File: config.mk
export PLATFORM = asap7
export DESIGN_NAME = path_replay_flat
export DESIGN_NICKNAME = d
export VERILOG_FILES = /design/src/rtl/path_replay_if.sv /design/src/rtl/path_replay.sv /design/src/flat_wrapper.sv
export SDC_FILE = /design/constraint.sdc
export NUM_CORES = 1
export LEC_CHECK = 0
export BUFFER_PORTS_ARGS = -buffer_cell BUFx2_ASAP7_75t_R
export CORE_AREA = 2.5 2.5 10.2 10.4
export CORNER = BC
export DETAILED_ROUTE_END_ITERATION = 8
export DIE_AREA = 0 0 12.7 12.9
export GPL_ROUTABILITY_DRIVEN = 0
export PLACE_DENSITY = 0.55
export SLEW_MARGIN = 30
export SYNTH_ARGS = -nofsm -noshare
export SYNTH_HDL_FRONTEND = slang
export SYNTH_SLANG_ARGS = --single-unit
File: constraint.sdc
# times in ps, capacitances in fF
create_clock -name CLK -period 340 [get_ports CLK]
set_clock_uncertainty 10 [all_clocks]
set_input_delay 68 -clock CLK [delete_from_list [all_inputs] [get_ports CLK]]
set_output_delay 68 -clock CLK [all_outputs]
set_load 0.5 [all_outputs]
File: src/rtl/path_replay_if.sv
// path_replay bus: replay command, move-list playback and path-point stream.
// The master side (list/controller) drives start, goal and moves; the slave
// side (path_replay) returns the read request, coordinates and status.
interface path_replay_if #(
  parameter int COORD_W = 4,
  parameter int STEP_W  = 9
);
  logic               start;
  logic [COORD_W-1:0] goal_x;
  logic [COORD_W-1:0] goal_y;
  logic [1:0]         dir_in;
  logic               dir_valid;
  logic               list_done;
  logic               rd_req;
  logic [COORD_W-1:0] x;
  logic [COORD_W-1:0] y;
  logic               pos_valid;
  logic [STEP_W-1:0]  step_count;
  logic               done;
  logic               err;

  modport master (
    output start, goal_x, goal_y, dir_in, dir_valid, list_done,
    input  rd_req, x, y, pos_valid, step_count, done, err
  );

  modport slave (
    input  start, goal_x, goal_y, dir_in, dir_valid, list_done,
    output rd_req, x, y, pos_valid, step_count, done, err
  );
endinterface

File: src/rtl/path_replay.sv
// path_replay: undoes the LIFO move list from the goal back to the origin,
// emitting one (x, y) point per move plus step count and done/err levels.
// Optional feature macro PATH_BOUNDS_CHECK_EN: when defined, a move leaving
// 0..MAZE_DIM-1 is rejected and aborts the replay; otherwise coordinates wrap.
module path_replay #(
  parameter int COORD_W   = 4,
  parameter int MAZE_DIM  = 16,
  parameter int MAX_STEPS = 256,
  parameter int STEP_W    = 9
) (
  input  logic          CLK,
  input  logic          RST,
  path_replay_if.slave  bus
);

  typedef enum logic [1:0] {IDLE, PLAY, DONE, ERR} state_t;

  typedef struct packed {
    logic [COORD_W-1:0] x;
    logic [COORD_W-1:0] y;
  } coord_t;

  localparam logic [STEP_W-1:0] STEP_LIMIT = STEP_W'(MAX_STEPS);

  if (MAZE_DIM > (1 << COORD_W)) begin : g_dim_chk
    $error("MAZE_DIM does not fit in COORD_W bits");
  end
  if ((1 << STEP_W) <= MAX_STEPS) begin : g_step_chk
    $error("STEP_W too narrow for MAX_STEPS");
  end

  // Inverse of a recorded move; arithmetic wraps at COORD_W bits.
  function automatic coord_t undo_move(input logic [1:0] dir, input coord_t c);
    coord_t r;
    r = c;
    case (dir)
      2'b00:   r.y = c.y + 1'b1;
      2'b01:   r.x = c.x - 1'b1;
      2'b10:   r.x = c.x + 1'b1;
      default: r.y = c.y - 1'b1;
    endcase
    return r;
  endfunction

`ifdef PATH_BOUNDS_CHECK_EN
  // True when undoing the move would leave the 0..MAZE_DIM-1 grid.
  function automatic logic leaves_grid(input logic [1:0] dir, input coord_t c);
    logic [COORD_W-1:0] max_c;
    logic               oob;
    max_c = COORD_W'(MAZE_DIM - 1);
    case (dir)
      2'b00:   oob = (c.y >= max_c);
      2'b01:   oob = (c.x == '0);
      2'b10:   oob = (c.x >= max_c);
      default: oob = (c.y == '0);
    endcase
    return oob;
  endfunction
`endif

  state_t             state, state_nxt;
  coord_t             pos_r, pos_nxt, moved;
  logic [STEP_W-1:0]  step_r, step_nxt;
  logic               rd_req_r, rd_req_nxt;
  logic               pv_r, pv_nxt;
  logic               done_r, done_nxt;
  logic               err_r, err_nxt;
  logic               bound_err;

  assign moved = undo_move(bus.dir_in, pos_r);

`ifdef PATH_BOUNDS_CHECK_EN
  assign bound_err = leaves_grid(bus.dir_in, pos_r);
`else
  assign bound_err = 1'b0;
`endif

  // Next-state and next-output decode; every target defaults to hold/idle.
  always_comb begin
    state_nxt  = state;
    pos_nxt    = pos_r;
    step_nxt   = step_r;
    rd_req_nxt = 1'b0;
    pv_nxt     = 1'b0;
    done_nxt   = done_r;
    err_nxt    = err_r;
    case (state)
      IDLE, DONE, ERR: begin
        if (bus.start) begin
          pos_nxt    = '{x: bus.goal_x, y: bus.goal_y};
          step_nxt   = '0;
          done_nxt   = 1'b0;
          err_nxt    = 1'b0;
          rd_req_nxt = 1'b1;
          pv_nxt     = 1'b1;
          state_nxt  = PLAY;
        end
      end
      PLAY: begin
        if (bus.dir_valid && ((step_r == STEP_LIMIT) || bound_err)) begin
          // Rejected move: coordinate and count freeze, abort wins over list_done.
          err_nxt   = 1'b1;
          state_nxt = ERR;
        end else begin
          if (bus.dir_valid) begin
            pos_nxt  = moved;
            step_nxt = step_r + 1'b1;
            pv_nxt   = 1'b1;
          end
          if (bus.list_done) begin
            done_nxt  = 1'b1;
            state_nxt = DONE;
          end
        end
      end
      default: state_nxt = IDLE;
    endcase
  end

  // FSM state register.
  always_ff @(posedge CLK or posedge RST) begin
    if (RST) state <= IDLE;
    else     state <= state_nxt;
  end

  // Registered outputs; all cleared asynchronously on reset.
  always_ff @(posedge CLK or posedge RST) begin
    if (RST) begin
      pos_r    <= '0;
      step_r   <= '0;
      rd_req_r <= 1'b0;
      pv_r     <= 1'b0;
      done_r   <= 1'b0;
      err_r    <= 1'b0;
    end else begin
      pos_r    <= pos_nxt;
      step_r   <= step_nxt;
      rd_req_r <= rd_req_nxt;
      pv_r     <= pv_nxt;
      done_r   <= done_nxt;
      err_r    <= err_nxt;
    end
  end

  assign bus.rd_req     = rd_req_r;
  assign bus.x          = pos_r.x;
  assign bus.y          = pos_r.y;
  assign bus.pos_valid  = pv_r;
  assign bus.step_count = step_r;
  assign bus.done       = done_r;
  assign bus.err        = err_r;

endmodule

File: src/flat_wrapper.sv
// flat-port wrapper written by rule: the top's interface ports become plain ports
module path_replay_flat 
#(
  parameter int COORD_W   = 4,
  parameter int MAZE_DIM  = 16,
  parameter int MAX_STEPS = 256,
  parameter int STEP_W    = 9
)
  (CLK, RST, bus_start, bus_goal_x, bus_goal_y, bus_dir_in, bus_dir_valid, bus_list_done, bus_rd_req, bus_x, bus_y, bus_pos_valid, bus_step_count, bus_done, bus_err);
  path_replay_if #(.COORD_W(COORD_W), .STEP_W(STEP_W)) bus_i ();
  input  logic CLK;
  input  logic RST;
  input wire logic [$bits(bus_i.start)-1:0] bus_start;
  input wire logic [$bits(bus_i.goal_x)-1:0] bus_goal_x;
  input wire logic [$bits(bus_i.goal_y)-1:0] bus_goal_y;
  input wire logic [$bits(bus_i.dir_in)-1:0] bus_dir_in;
  input wire logic [$bits(bus_i.dir_valid)-1:0] bus_dir_valid;
  input wire logic [$bits(bus_i.list_done)-1:0] bus_list_done;
  output wire logic [$bits(bus_i.rd_req)-1:0] bus_rd_req;
  output wire logic [$bits(bus_i.x)-1:0] bus_x;
  output wire logic [$bits(bus_i.y)-1:0] bus_y;
  output wire logic [$bits(bus_i.pos_valid)-1:0] bus_pos_valid;
  output wire logic [$bits(bus_i.step_count)-1:0] bus_step_count;
  output wire logic [$bits(bus_i.done)-1:0] bus_done;
  output wire logic [$bits(bus_i.err)-1:0] bus_err;
  assign bus_i.start = bus_start;
  assign bus_i.goal_x = bus_goal_x;
  assign bus_i.goal_y = bus_goal_y;
  assign bus_i.dir_in = bus_dir_in;
  assign bus_i.dir_valid = bus_dir_valid;
  assign bus_i.list_done = bus_list_done;
  assign bus_rd_req = bus_i.rd_req;
  assign bus_x = bus_i.x;
  assign bus_y = bus_i.y;
  assign bus_pos_valid = bus_i.pos_valid;
  assign bus_step_count = bus_i.step_count;
  assign bus_done = bus_i.done;
  assign bus_err = bus_i.err;
  path_replay #(.COORD_W(COORD_W), .MAZE_DIM(MAZE_DIM), .MAX_STEPS(MAX_STEPS), .STEP_W(STEP_W)) u_core (.CLK(CLK), .RST(RST), .bus(bus_i));
endmodule
File: asap7_excerpts/config.mk
# Some lines of asap7/config.mk
# The design's config.mk overrides what is set with ?=.
export DONT_USE_CELLS          = *x1p*_ASAP7* *xp*_ASAP7*
export DONT_USE_CELLS          += SDF* ICG*
export PLACE_DENSITY ?= 0.60
export MIN_ROUTING_LAYER       ?= M2
export MIN_CLK_ROUTING_LAYER   ?= M4
export MAX_ROUTING_LAYER       ?= M7
File: asap7_excerpts/tech.lef
# Some lines of asap7/lef/asap7_tech_1x_201209.lef
LAYER M2
  TYPE ROUTING ;
  DIRECTION HORIZONTAL ;
  WIDTH 0.018 ;
  PITCH 0.045 0.036 ;
END M2
LAYER M3
  TYPE ROUTING ;
  DIRECTION VERTICAL ;
  PITCH 0.036 ;
  WIDTH 0.018 ;
END M3
LAYER M4
  TYPE ROUTING ;
  DIRECTION HORIZONTAL ;
  PITCH 0.048 ;
  WIDTH 0.024 ;
END M4
LAYER M5
  TYPE ROUTING ;
  DIRECTION VERTICAL ;
  PITCH 0.048 ;
  WIDTH 0.024 ;
END M5
LAYER M6
  TYPE ROUTING ;
  DIRECTION HORIZONTAL ;
  PITCH 0.064 ;
  WIDTH 0.032 ;
END M6
LAYER M7
  TYPE ROUTING ;
  DIRECTION VERTICAL ;
  PITCH 0.064 ;
  WIDTH 0.032 ;
  TYPE ROUTING ;
  DIRECTION VERTICAL ;
END M7
# Some lines of asap7/lef/asap7sc7p5t_28_R_1x_220121a.lef
SITE asap7sc7p5t
  CLASS CORE ;
  SIZE 0.054 BY 0.270 ;
END asap7sc7p5t
File: asap7_excerpts/setRC.tcl
# Some lines of asap7/setRC.tcl
# Resistance in kohm and capacitance in fF, per um of wire. Final timing uses extracted values instead.
set_layer_rc -layer M2 -resistance 4.62311E-02 -capacitance 1.84542E-01
set_layer_rc -layer M3 -resistance 3.63251E-02 -capacitance 1.53955E-01
set_layer_rc -layer M4 -resistance 2.03083E-02 -capacitance 1.89434E-01
set_layer_rc -layer M5 -resistance 1.93005E-02 -capacitance 1.71593E-01
set_layer_rc -layer M6 -resistance 1.18619E-02 -capacitance 1.76146E-01
set_layer_rc -layer M7 -resistance 1.25311E-02 -capacitance 1.47030E-01
set_wire_rc -signal -resistance 3.23151E-02 -capacitance 1.73323E-01
set_wire_rc -clock -resistance 5.13971E-02 -capacitance 1.44549E-01
File: asap7_excerpts/cells.lib
/* Excerpt of the cell library that the flow read, with its values unchanged. It holds, for a
   selection of cell families, the type with the most instances after synthesis. It also covers part
   of the worst setup path after layout. Some of that path's arcs have their delay table, with only
   the index points near the path's slews and loads. Of an arc's conditions, only those that set its
   delay on the path are kept. Further tables are examples, with their first few index points only.
   Units and nominal conditions, the same in each file, are given once. Everything else is left out.
   */
/* asap7/lib/NLDM/asap7sc7p5t_AO_RVT_FF_nldm_211120.lib.gz */
library (asap7sc7p5t_AO_RVT_FF_nldm_211120) {
  delay_model : table_lookup;
  capacitive_load_unit (1,ff);
  leakage_power_unit : "1pW";
  time_unit : "1ps";
  voltage_unit : "1V";
  nom_temperature : 0;
  nom_voltage : 0.77;
  operating_conditions (PVT_0P77V_0C) {
    process : 1;
    temperature : 0;
    voltage : 0.77;
  }
  lu_table_template (delay_template_7x7_x1) {
    variable_1 : input_net_transition;
    variable_2 : total_output_net_capacitance;
  }
  cell (AO221x2_ASAP7_75t_R) {
    area : 0.16038;
    pin (Y) {
      direction : output;
      function : "(A1 * A2) + (B1 * B2) + (C)";
      timing () {
        related_pin : "B1";
        timing_sense : positive_unate;
        timing_type : combinational;
        when : "(A1 * !A2 * B2 * !C)";
        cell_rise (delay_template_7x7_x1) {
          index_1 ("10, 20, 40");
          index_2 ("2.88, 5.76, 11.52");
          values ( \
            "25.3573, 30.0155, 38.4464", \
            "28.1373, 32.981, 41.3924", \
            "33.2669, 38.1719, 46.6156" \
          );
        }
      }
    }
    pin (A1) {
      direction : input;
      capacitance : 0.523944;
    }
    pin (A2) {
      direction : input;
      capacitance : 0.489429;
    }
    pin (B1) {
      direction : input;
      capacitance : 0.570629;
    }
    pin (B2) {
      direction : input;
      capacitance : 0.537131;
    }
    pin (C) {
      direction : input;
      capacitance : 0.533998;
    }
  }
}
/* asap7/lib/NLDM/asap7sc7p5t_INVBUF_RVT_FF_nldm_220122.lib.gz */
library (asap7sc7p5t_INVBUF_RVT_FF_nldm_211120) {
  lu_table_template (delay_template_7x7_x1) {
    variable_1 : input_net_transition;
    variable_2 : total_output_net_capacitance;
  }
  cell (INVx1_ASAP7_75t_R) {
    area : 0.04374;
    leakage_power () {
      value : 32.6162;
    }
    pin (Y) {
      direction : output;
      function : "!A";
    }
    pin (A) {
      direction : input;
      capacitance : 0.683716;
    }
  }
  cell (INVx4_ASAP7_75t_R) {
    area : 0.08748;
    pin (Y) {
      direction : output;
      function : "!A";
      timing () {
        related_pin : "A";
        timing_sense : negative_unate;
        timing_type : combinational;
        cell_fall (delay_template_7x7_x1) {
          index_1 ("40, 80");
          index_2 ("5.76, 11.52, 23.04, 46.08");
          values ( \
            "12.7233, 18.5092, 27.2137, 41.056", \
            "16.0549, 23.7121, 35.4565, 53.0595" \
          );
        }
      }
    }
    pin (A) {
      direction : input;
      capacitance : 2.5933;
    }
  }
}
/* asap7/lib/NLDM/asap7sc7p5t_OA_RVT_FF_nldm_211120.lib.gz */
library (asap7sc7p5t_OA_RVT_FF_nldm_211120) {
  lu_table_template (delay_template_7x7_x1) {
    variable_1 : input_net_transition;
    variable_2 : total_output_net_capacitance;
  }
  cell (OA211x2_ASAP7_75t_R) {
    area : 0.11664;
    pin (Y) {
      direction : output;
      function : "(A1 * B * C) + (A2 * B * C)";
      timing () {
        related_pin : "C";
        timing_sense : positive_unate;
        timing_type : combinational;
        when : "(A1 * A2 * B)";
        cell_fall (delay_template_7x7_x1) {
          index_1 ("10, 20, 40");
          index_2 ("1.44, 2.88");
          values ( \
            "28.6706, 31.5883", \
            "31.9513, 34.8739", \
            "39.046, 41.9706" \
          );
        }
      }
    }
    pin (A1) {
      direction : input;
      capacitance : 0.541166;
    }
    pin (A2) {
      direction : input;
      capacitance : 0.570419;
    }
    pin (B) {
      direction : input;
      capacitance : 0.437017;
    }
    pin (C) {
      direction : input;
      capacitance : 0.447261;
    }
  }
}
/* asap7/lib/NLDM/asap7sc7p5t_SIMPLE_RVT_FF_nldm_211120.lib.gz */
library (asap7sc7p5t_SIMPLE_RVT_FF_nldm_250407) {
  lu_table_template (delay_template_7x7) {
    variable_1 : input_net_transition;
    variable_2 : total_output_net_capacitance;
  }
  cell (AND3x1_ASAP7_75t_R) {
    area : 0.08748;
    cell_leakage_power : 64.4823;
    leakage_power () {
      value : 64.4823;
    }
    pin (Y) {
      direction : output;
      function : "(A * B * C)";
    }
    pin (A) {
      direction : input;
      capacitance : 0.653322;
    }
    pin (B) {
      direction : input;
      capacitance : 0.612447;
    }
    pin (C) {
      direction : input;
      capacitance : 0.645417;
    }
  }
  cell (AND3x2_ASAP7_75t_R) {
    area : 0.10206;
    pin (Y) {
      direction : output;
      function : "(A * B * C)";
      timing () {
        related_pin : "C";
        timing_sense : positive_unate;
        timing_type : combinational;
        cell_rise (delay_template_7x7) {
          index_1 ("10, 20");
          index_2 ("1.44, 2.88");
          values ( \
            "21.5565, 24.4839", \
            "22.8341, 25.763" \
          );
        }
      }
    }
    pin (A) {
      direction : input;
      capacitance : 0.654126;
    }
    pin (B) {
      direction : input;
      capacitance : 0.612335;
    }
    pin (C) {
      direction : input;
      capacitance : 0.645518;
    }
  }
  cell (AND4x1_ASAP7_75t_R) {
    area : 0.10206;
    pin (Y) {
      direction : output;
      function : "(A * B * C * D)";
      timing () {
        related_pin : "C";
        timing_sense : positive_unate;
        timing_type : combinational;
        cell_rise (delay_template_7x7) {
          index_1 ("40, 80, 160");
          index_2 ("0.72, 1.44");
          values ( \
            "25.615, 28.5882", \
            "29.1102, 32.1489", \
            "34.3787, 37.5717" \
          );
        }
      }
    }
    pin (A) {
      direction : input;
      capacitance : 0.65759;
    }
    pin (B) {
      direction : input;
      capacitance : 0.613859;
    }
    pin (C) {
      direction : input;
      capacitance : 0.612111;
    }
    pin (D) {
      direction : input;
      capacitance : 0.630056;
    }
  }
}
/* asap7/lib/NLDM/asap7sc7p5t_SEQ_RVT_FF_nldm_220123.lib */
library (asap7sc7p5t_SEQ_RVT_FF_nldm_220123) {
  lu_table_template (delay_template_7x7) {
    variable_1 : input_net_transition;
    variable_2 : total_output_net_capacitance;
  }
  power_lut_template (passive_power_template_7x1) {
    variable_1 : input_transition_time;
  }
  cell (DFFASRHQNx1_ASAP7_75t_R) {
    area : 0.37908;
    leakage_power () {
      value : 190.671;
    }
    pin (QN) {
      direction : output;
      function : "IQN";
      timing () {
        related_pin : "CLK";
        timing_sense : non_unate;
        timing_type : rising_edge;
        cell_rise (delay_template_7x7) {
          index_1 ("10, 20, 40");
          index_2 ("5.76, 11.52, 23.04");
          values ( \
            "57.5094, 74.0094, 104.727", \
            "60.2201, 76.7139, 107.432", \
            "64.1477, 80.6348, 111.372" \
          );
        }
      }
    }
    pin (CLK) {
      direction : input;
      capacitance : 0.503152;
      internal_power () {
        when : "(!D * !RESETN * !SETN * !QN)";
        rise_power (passive_power_template_7x1) {
          index_1 ("5, 10, 20");
          values ( \
            "0.3345, 0.32966, 0.324972" \
          );
        }
      }
    }
    pin (D) {
      direction : input;
      capacitance : 0.623429;
    }
    pin (RESETN) {
      direction : input;
      capacitance : 0.802909;
    }
    pin (SETN) {
      direction : input;
      capacitance : 1.16446;
    }
    ff (IQN,IQNN) {
      clear : "!SETN";
      clocked_on : "CLK";
      next_state : "!D";
      preset : "!RESETN";
    }
  }
}
* Word level (Yosys, flattened, before mapping) *
Index checks and enable logic that the tools add are counted.

word-level totals
  register bits after elaboration = 23
  input port bits = 15
  output and inout bits = 21
  word-level logic and storage cells = 63

operators by class
  add/sub/neg operators = 5
  equal/unequal tests = 14
  multiplexer cells = 25
  reductions and logical operators = 11

operators with widths
  cell                 count
  $mux 9               3
  $mux 8               3
  $pmux 9 s2           1
  $pmux 4 s2           2
  $pmux 8 s2           1
  $ne 2x2->1 const B   5
  $add 9x1->9 const B  1
  $eq 9x9->1 const B   1
  $add 4x1->4 const B  2
  $mux 1               8
  $reduce_and 4->1     2
  $sub 4x1->4 const B  2
  $eq 2x2->1 const B   3
  $mux 2               3
  $pmux 1 s2           3
  $reduce_and 3->1     2
  $eq 2x1->1 const B   2
  $logic_not 2->1      2
  $pmux 2 s2           1
  $reduce_and 2->1     2
  $ne 3x2->1 const B   1
  $ne 3x3->1 const B   1
  $reduce_or 3->1      1
  $ne 2x1->1 const B   1
  other kinds (2)      2

* Depth between registers and ports, before layout *
  depth in word-level cells = 6
  depth in mapped cells = 7
  mapped depth without buffers = 6

* Worst setup path after synthesis *
No wires, ideal clock.

  kind = input -> register
  start point = in bus_dir_valid
  end point = reg u_core.step_r[2], in the netlist u_core.bus.step_count[2]
  library setup time = 14.6 ps
  arrival = 193.4 ps
  required time = 315.4 ps
  slack = 121.9 ps
  stages on the path = 6
  buffers on the path = 1
  cell sequence = AND4x1 -> AND3x2 -> AO221x2 -> BUFx3 -> OA21x2 -> OA21x2

between the ends
  word-level cells in the longest chain between the ends = 3
  elaborated cells on any way between the ends = 4
  those cells by class = 2 x eq/ne; 2 x reduce/logical

ends and longest elaborated chain
  item                                 line                text
  from (decl)                          flat_wrapper.sv:17  input wire logic [$bits(bus_i.dir_valid)-1:0] bus_dir_valid;
  $logic_and 1x1->1                    path_replay.sv:100  if (bus.dir_valid && ((step_r == STEP_LIMIT) || bound_err)) begin
  $ne 2x2->1 (no source line)          n/a
  $reduce_and 3->1 (no source line) *  n/a
  to (signal assigned)                 path_replay.sv:137  step_r <= step_nxt;
  to (decl)                            path_replay.sv:63   logic [STEP_W-1:0] step_r, step_nxt;

Mark *: on every way between the ends. The rest lies on a longest branch, timed or not.
A chain may end at the register's enable or synchronous reset.

* Final worst setup path *
  start point = reg u_core.step_r[4], in the netlist u_core.bus.step_count[4]
  end point = reg u_core.pos_r, in the netlist u_core.bus.x[3]

between the ends
  word-level cells in the longest chain between the ends = 4

ends and longest elaborated chain
  item                               line                text
  $eq 9x9->1                         path_replay.sv:100
  $logic_and 1x1->1                  path_replay.sv:100
  $ne 2x2->1 (no source line)        n/a
  $reduce_and 4->1 (no source line)  n/a
  to (signal assigned)               path_replay.sv:136  pos_r <= pos_nxt;
  to (decl)                          path_replay.sv:62   coord_t pos_r, pos_nxt, moved;

No other way between the ends.

* The excerpt's cells in the synthesized netlist *
instances and area
  cell type         count  area (um^2)
  INVx1             32     1.400
  DFFASRHQNx1       23     8.719
  AND3x1            10     0.875
  AND4x1            8      0.816
  OA211x2           7      0.816
  AND3x2            2      0.204
  AO221x2           1      0.160
  INVx4             1      0.087
  other types (25)  71     7.815
  total             155    20.893

* Cell delays on the worst setup path of the routed design *
With extracted wires. A load is pins plus wire; the timer also models wire resistance, so a delay can differ from the table's value at that load.

start of the path
  kind = register -> register
  clock arrival at the launching flip-flop = 36.1 ps

arc by arc
  cell type    timing arc  edge in and out  wire delay to the input (ps)  slew at the input (ps)  load capacitance (fF)  arc delay (ps)
  DFFASRHQNx1  CLK -> QN   rise -> rise     0.0                           30.3                    5.87                   62.2
  AND4x1       C -> Y      rise -> rise     1.0                           45.5                    0.84                   26.6
  AND3x2       C -> Y      rise -> rise     0.1                           11.6                    2.48                   23.8
  AO221x2      B1 -> Y     rise -> rise     0.2                           13.9                    11.34                  38.9
  INVx4        A -> Y      rise -> fall     0.7                           40.8                    13.48                  19.1
  OA211x2      C -> Y      fall -> fall     2.9                           29.1                    1.29                   34.8
  OAI22x1      B1 -> Y     fall -> rise     0.2                           10.9                    0.81                   10.7

end of the path
  arrival = 257.2 ps
  required time = 352.6 ps
  slack = 95.4 ps

==> results.ini <==
[run_status]
status = completed

[layout]
multiInputGateArea_um2 = 10.1
num_antenna_cells = 0
final_cell_area_um2 = 26.0
area_growth_pct = 24.6
seqCellArea_um2 = 8.72
drive_above_1_share = 0.299
fillCellCount = 333
nets = 229

[clock_network]
htree_levels = 1
hold_buffers = 0
cts.path.max_buffers = 2
cts_setup_buffers = 0
ctsRootBufferMaster = BUFx2
numCtsBuffers = 3
post_cts_resized = 0
tritoncts = done
clkLatencyLatePin_ps = 36
cts.sinks = 23
clk_pin_slew_ps = 30

[sta]
final_max_slew_viol_count = 0
tightest_slew_ps = 148
fmax_mhz = 4090
period_needed_ps = 245
relSlewSlack = 0.538
finalSetupViolations = 0
hold_viol_final = 0
fin_ws_ps = 95.4
rsz0062_at_grt = false
min_period_over_period = 0.720
finalSetupTns_ps = 0

[route]
drt_iter0_drc = 34
routed_wirelength_um = 481
ant_nets = 0
vias = 1590
via_per_inst = 5.96
dr.pass1.iters = 4
avgRoutedWirePerCell_um = 1.80
post-route-drc-count = 0

[die]
die_x_um = 12.7
start_util = 0.363
rows = 28
core_area_um2 = 57.6
fp.dieArea_um2 = 164
chipHeight_um = 12.9
io_pins = 36

[worst_setup_path]
r2r_cells = 6
worstPathRequired_ps = 353
reg2reg_slack_ps = 95
end_kind = flop
arrival_ps = 257
critical_path_class = flop to flop
worstSetupStartpointType = flop
r2r-start = u_core.bus.step_count[4]$_DFFE_PP0P_
reg2reg_to = u_core.bus.x[3]$_DFFE_PP0P_
crit_fanout = 17

[synth]
synth_comb_area_leader = compound AO/OA/AOI/OAI gates
avgSynthCellArea_um2 = 0.135
synth-xor-area-share = 0.0230
ys_ff_latch = 23
synthSimpleGateAreaFrac = 0.211
netlist_area_um2 = 20.9
yosys_warnings = 1
synth_fa_ha_area_frac = 0.0195
yosysSeqAreaShare = 0.417
synth_cell_type_count = 33
synth_compound_gate_area_share = 0.232
synthesis.instances = 155

[global_routing]
grt_usage = 0.0357
grt_pass1_wl_um = 771
gr-total-overflow = 0
grt_pass1_vias = 1538
grt_start_max_net_pins = 24

[place]
dp_hpwl_um = 394
port-buffer-count = 35
dpl_cell_area_um2 = 25.6
place_ws_ps = 82.5

[power]
power_frac_comb = 0.547
p_leak_nw = 12.2
p_seq_frac = 0.331
p_int_mw = 0.296
switching_share = 0.437
pwr-share-clk = 0.122
p_sw_mw = 0.229
max-vdd-ir-drop_mv = 4.12
power_mw = 0.525
powerDensity_mw_per_mm2 = 20200

[hold_path]
hold_path_depth = 2
hold_path.class = primary input to flop
hp-start = bus_list_done
min_to = u_core.state[0]$_DFFE_PP0P_

[run]
cap_violations = 0

-- stage by stage --
step                utilization  instances  hold slack [ps]
finish                    0.452        267             27.0
global route              0.452        267             24.9
CTS                       0.452        267             25.8
detailed placement        0.445        263             31.5
global placement          0.445        263             31.1
floorplan                     -        177             28.9
-- flip-flops by register name, indices dropped and copies added (netlist names) --
| name | flops |
|---|---|
| u_core.bus.step_count | 9 |
| u_core.bus.x | 4 |
| u_core.bus.y | 4 |
| u_core.state | 2 |
| u_core.bus.done | 1 |
| u_core.bus.err | 1 |
| u_core.bus.pos_valid | 1 |
| u_core.bus.rd_req | 1 |
-- worst max path at each step --
| stage | from | end |
|---|---|---|
| 3_3_place_gp | bus_dir_valid | u_core.bus.x[3]$_DFFE_PP0P_ |
| 6_report | u_core.bus.step_count[4]$_DFFE_PP0P_ | u_core.bus.x[3]$_DFFE_PP0P_ |
| 4_1_cts | u_core.bus.step_count[4]$_DFFE_PP0P_ | u_core.bus.x[3]$_DFFE_PP0P_ |
| 2_1_floorplan | bus_dir_valid | u_core.bus.step_count[2]$_DFFE_PP0P_ |
| 3_5_place_dp | bus_dir_valid | u_core.bus.x[2]$_DFFE_PP0P_ |
| 5_1_grt | u_core.bus.step_count[4]$_DFFE_PP0P_ | u_core.bus.x[3]$_DFFE_PP0P_ |
-- layer usage --
layer	track usage	vias up	wire length [um]
M6	0	0	0
M7	0	-	0
M3	0.0701	74	230
M4	0.0163	24	35
M1	-	622	-
M2	0.0743	870	185
M5	0.0129	0	29
-- worst max-delay path: stages, from the launching register on --
cell and delay, ps:
DFFASRHQNx1 62, AND4x1 27, AND3x2 24, AO221x2 39, INVx4 19, OA211x2 35
OAI22x1 11
-- power groups by stage --
stage | Combinational, mW | Clock [mW] | Sequential [mW]
6_report | 0.287 | 0.0641 | 0.174
3_5_place_dp | 0.290 | 0 | 0.177
3_3_place_gp | 0.289 | 0 | 0.176
4_1_cts | 0.291 | 0.0659 | 0.174
2_1_floorplan | 0.240 | 0 | 0.171
5_1_grt | 0.304 | 0.0684 | 0.177
-- cells in the mapped netlist --
master | n | area, um^2
AO221x2 | 1 | 0.160
AO22x1 | 1 | 0.131
NAND2x1 | 7 | 0.612
AND3x2 | 2 | 0.204
NOR2x1 | 2 | 0.175
OR5x1 | 1 | 0.117
OAI22x1 | 4 | 0.583
INVx4 | 1 | 0.0875
OR3x1 | 7 | 0.612
BUFx6f | 1 | 0.146
AND4x1 | 8 | 0.816
OR4x1 | 2 | 0.204
DFFASRHQNx1 | 23 | 8.72
XNOR2x2 | 2 | 0.321
OR2x2 | 3 | 0.262
AO32x1 | 1 | 0.117
AND2x2 | 2 | 0.175
XOR2x2 | 1 | 0.160
TIEHIx1 | 1 | 0.0437
OA211x2 | 7 | 0.816
AND5x1 | 3 | 0.350
AOI21x1 | 6 | 0.700
OA21x2 | 4 | 0.408
AOI22x1 | 3 | 0.437
INVx1 | 32 | 1.40
FAx1 | 2 | 0.408
BUFx2 | 3 | 0.219
BUFx3 | 1 | 0.0875
INVx2 | 1 | 0.0583
AOI211x1 | 3 | 0.525
AND3x1 | 10 | 0.875
OAI21x1 | 3 | 0.350
AO21x1 | 7 | 0.612
-- layout by cell type, fill, tap and decap left out, types with 4 or more instances in the layout --
cell and count:
TIEHIx1 23, OA21x2 4, INVx1 32, BUFx2 38
NAND2x1 7, OA211x2 7, DFFASRHQNx1 23, AO21x1 7
OAI22x1 4, AND4x1 8, OR3x1 7, AND3x1 10
AOI21x1 6
-- area by class of cell --
| class | count | share of cell area |
|---|---|---|
| flip-flops and latches | 23 | 0.335 |
| inverters | 34 | 0.0594 |
| tie cells | 23 | 0.0386 |
| clock buffers | 4 | 0.0174 |
| repair buffers | 35 | 0.0980 |
| well taps | 56 | 0.0627 |
| multi-input cells | 92 | 0.389 |
-- cells by family (layout without fill, tap and decap cells) --
logic type,after synthesis,after routing
AOI/OAI and AO/OA,40,40
xor gates and xnor gates,3,3
adders and majority gates,2,2
buffers and inverters,39,73
DFF,23,23
other,1,23
and+or+nand+nor,47,47
Power figures use the tool's default switching activity.
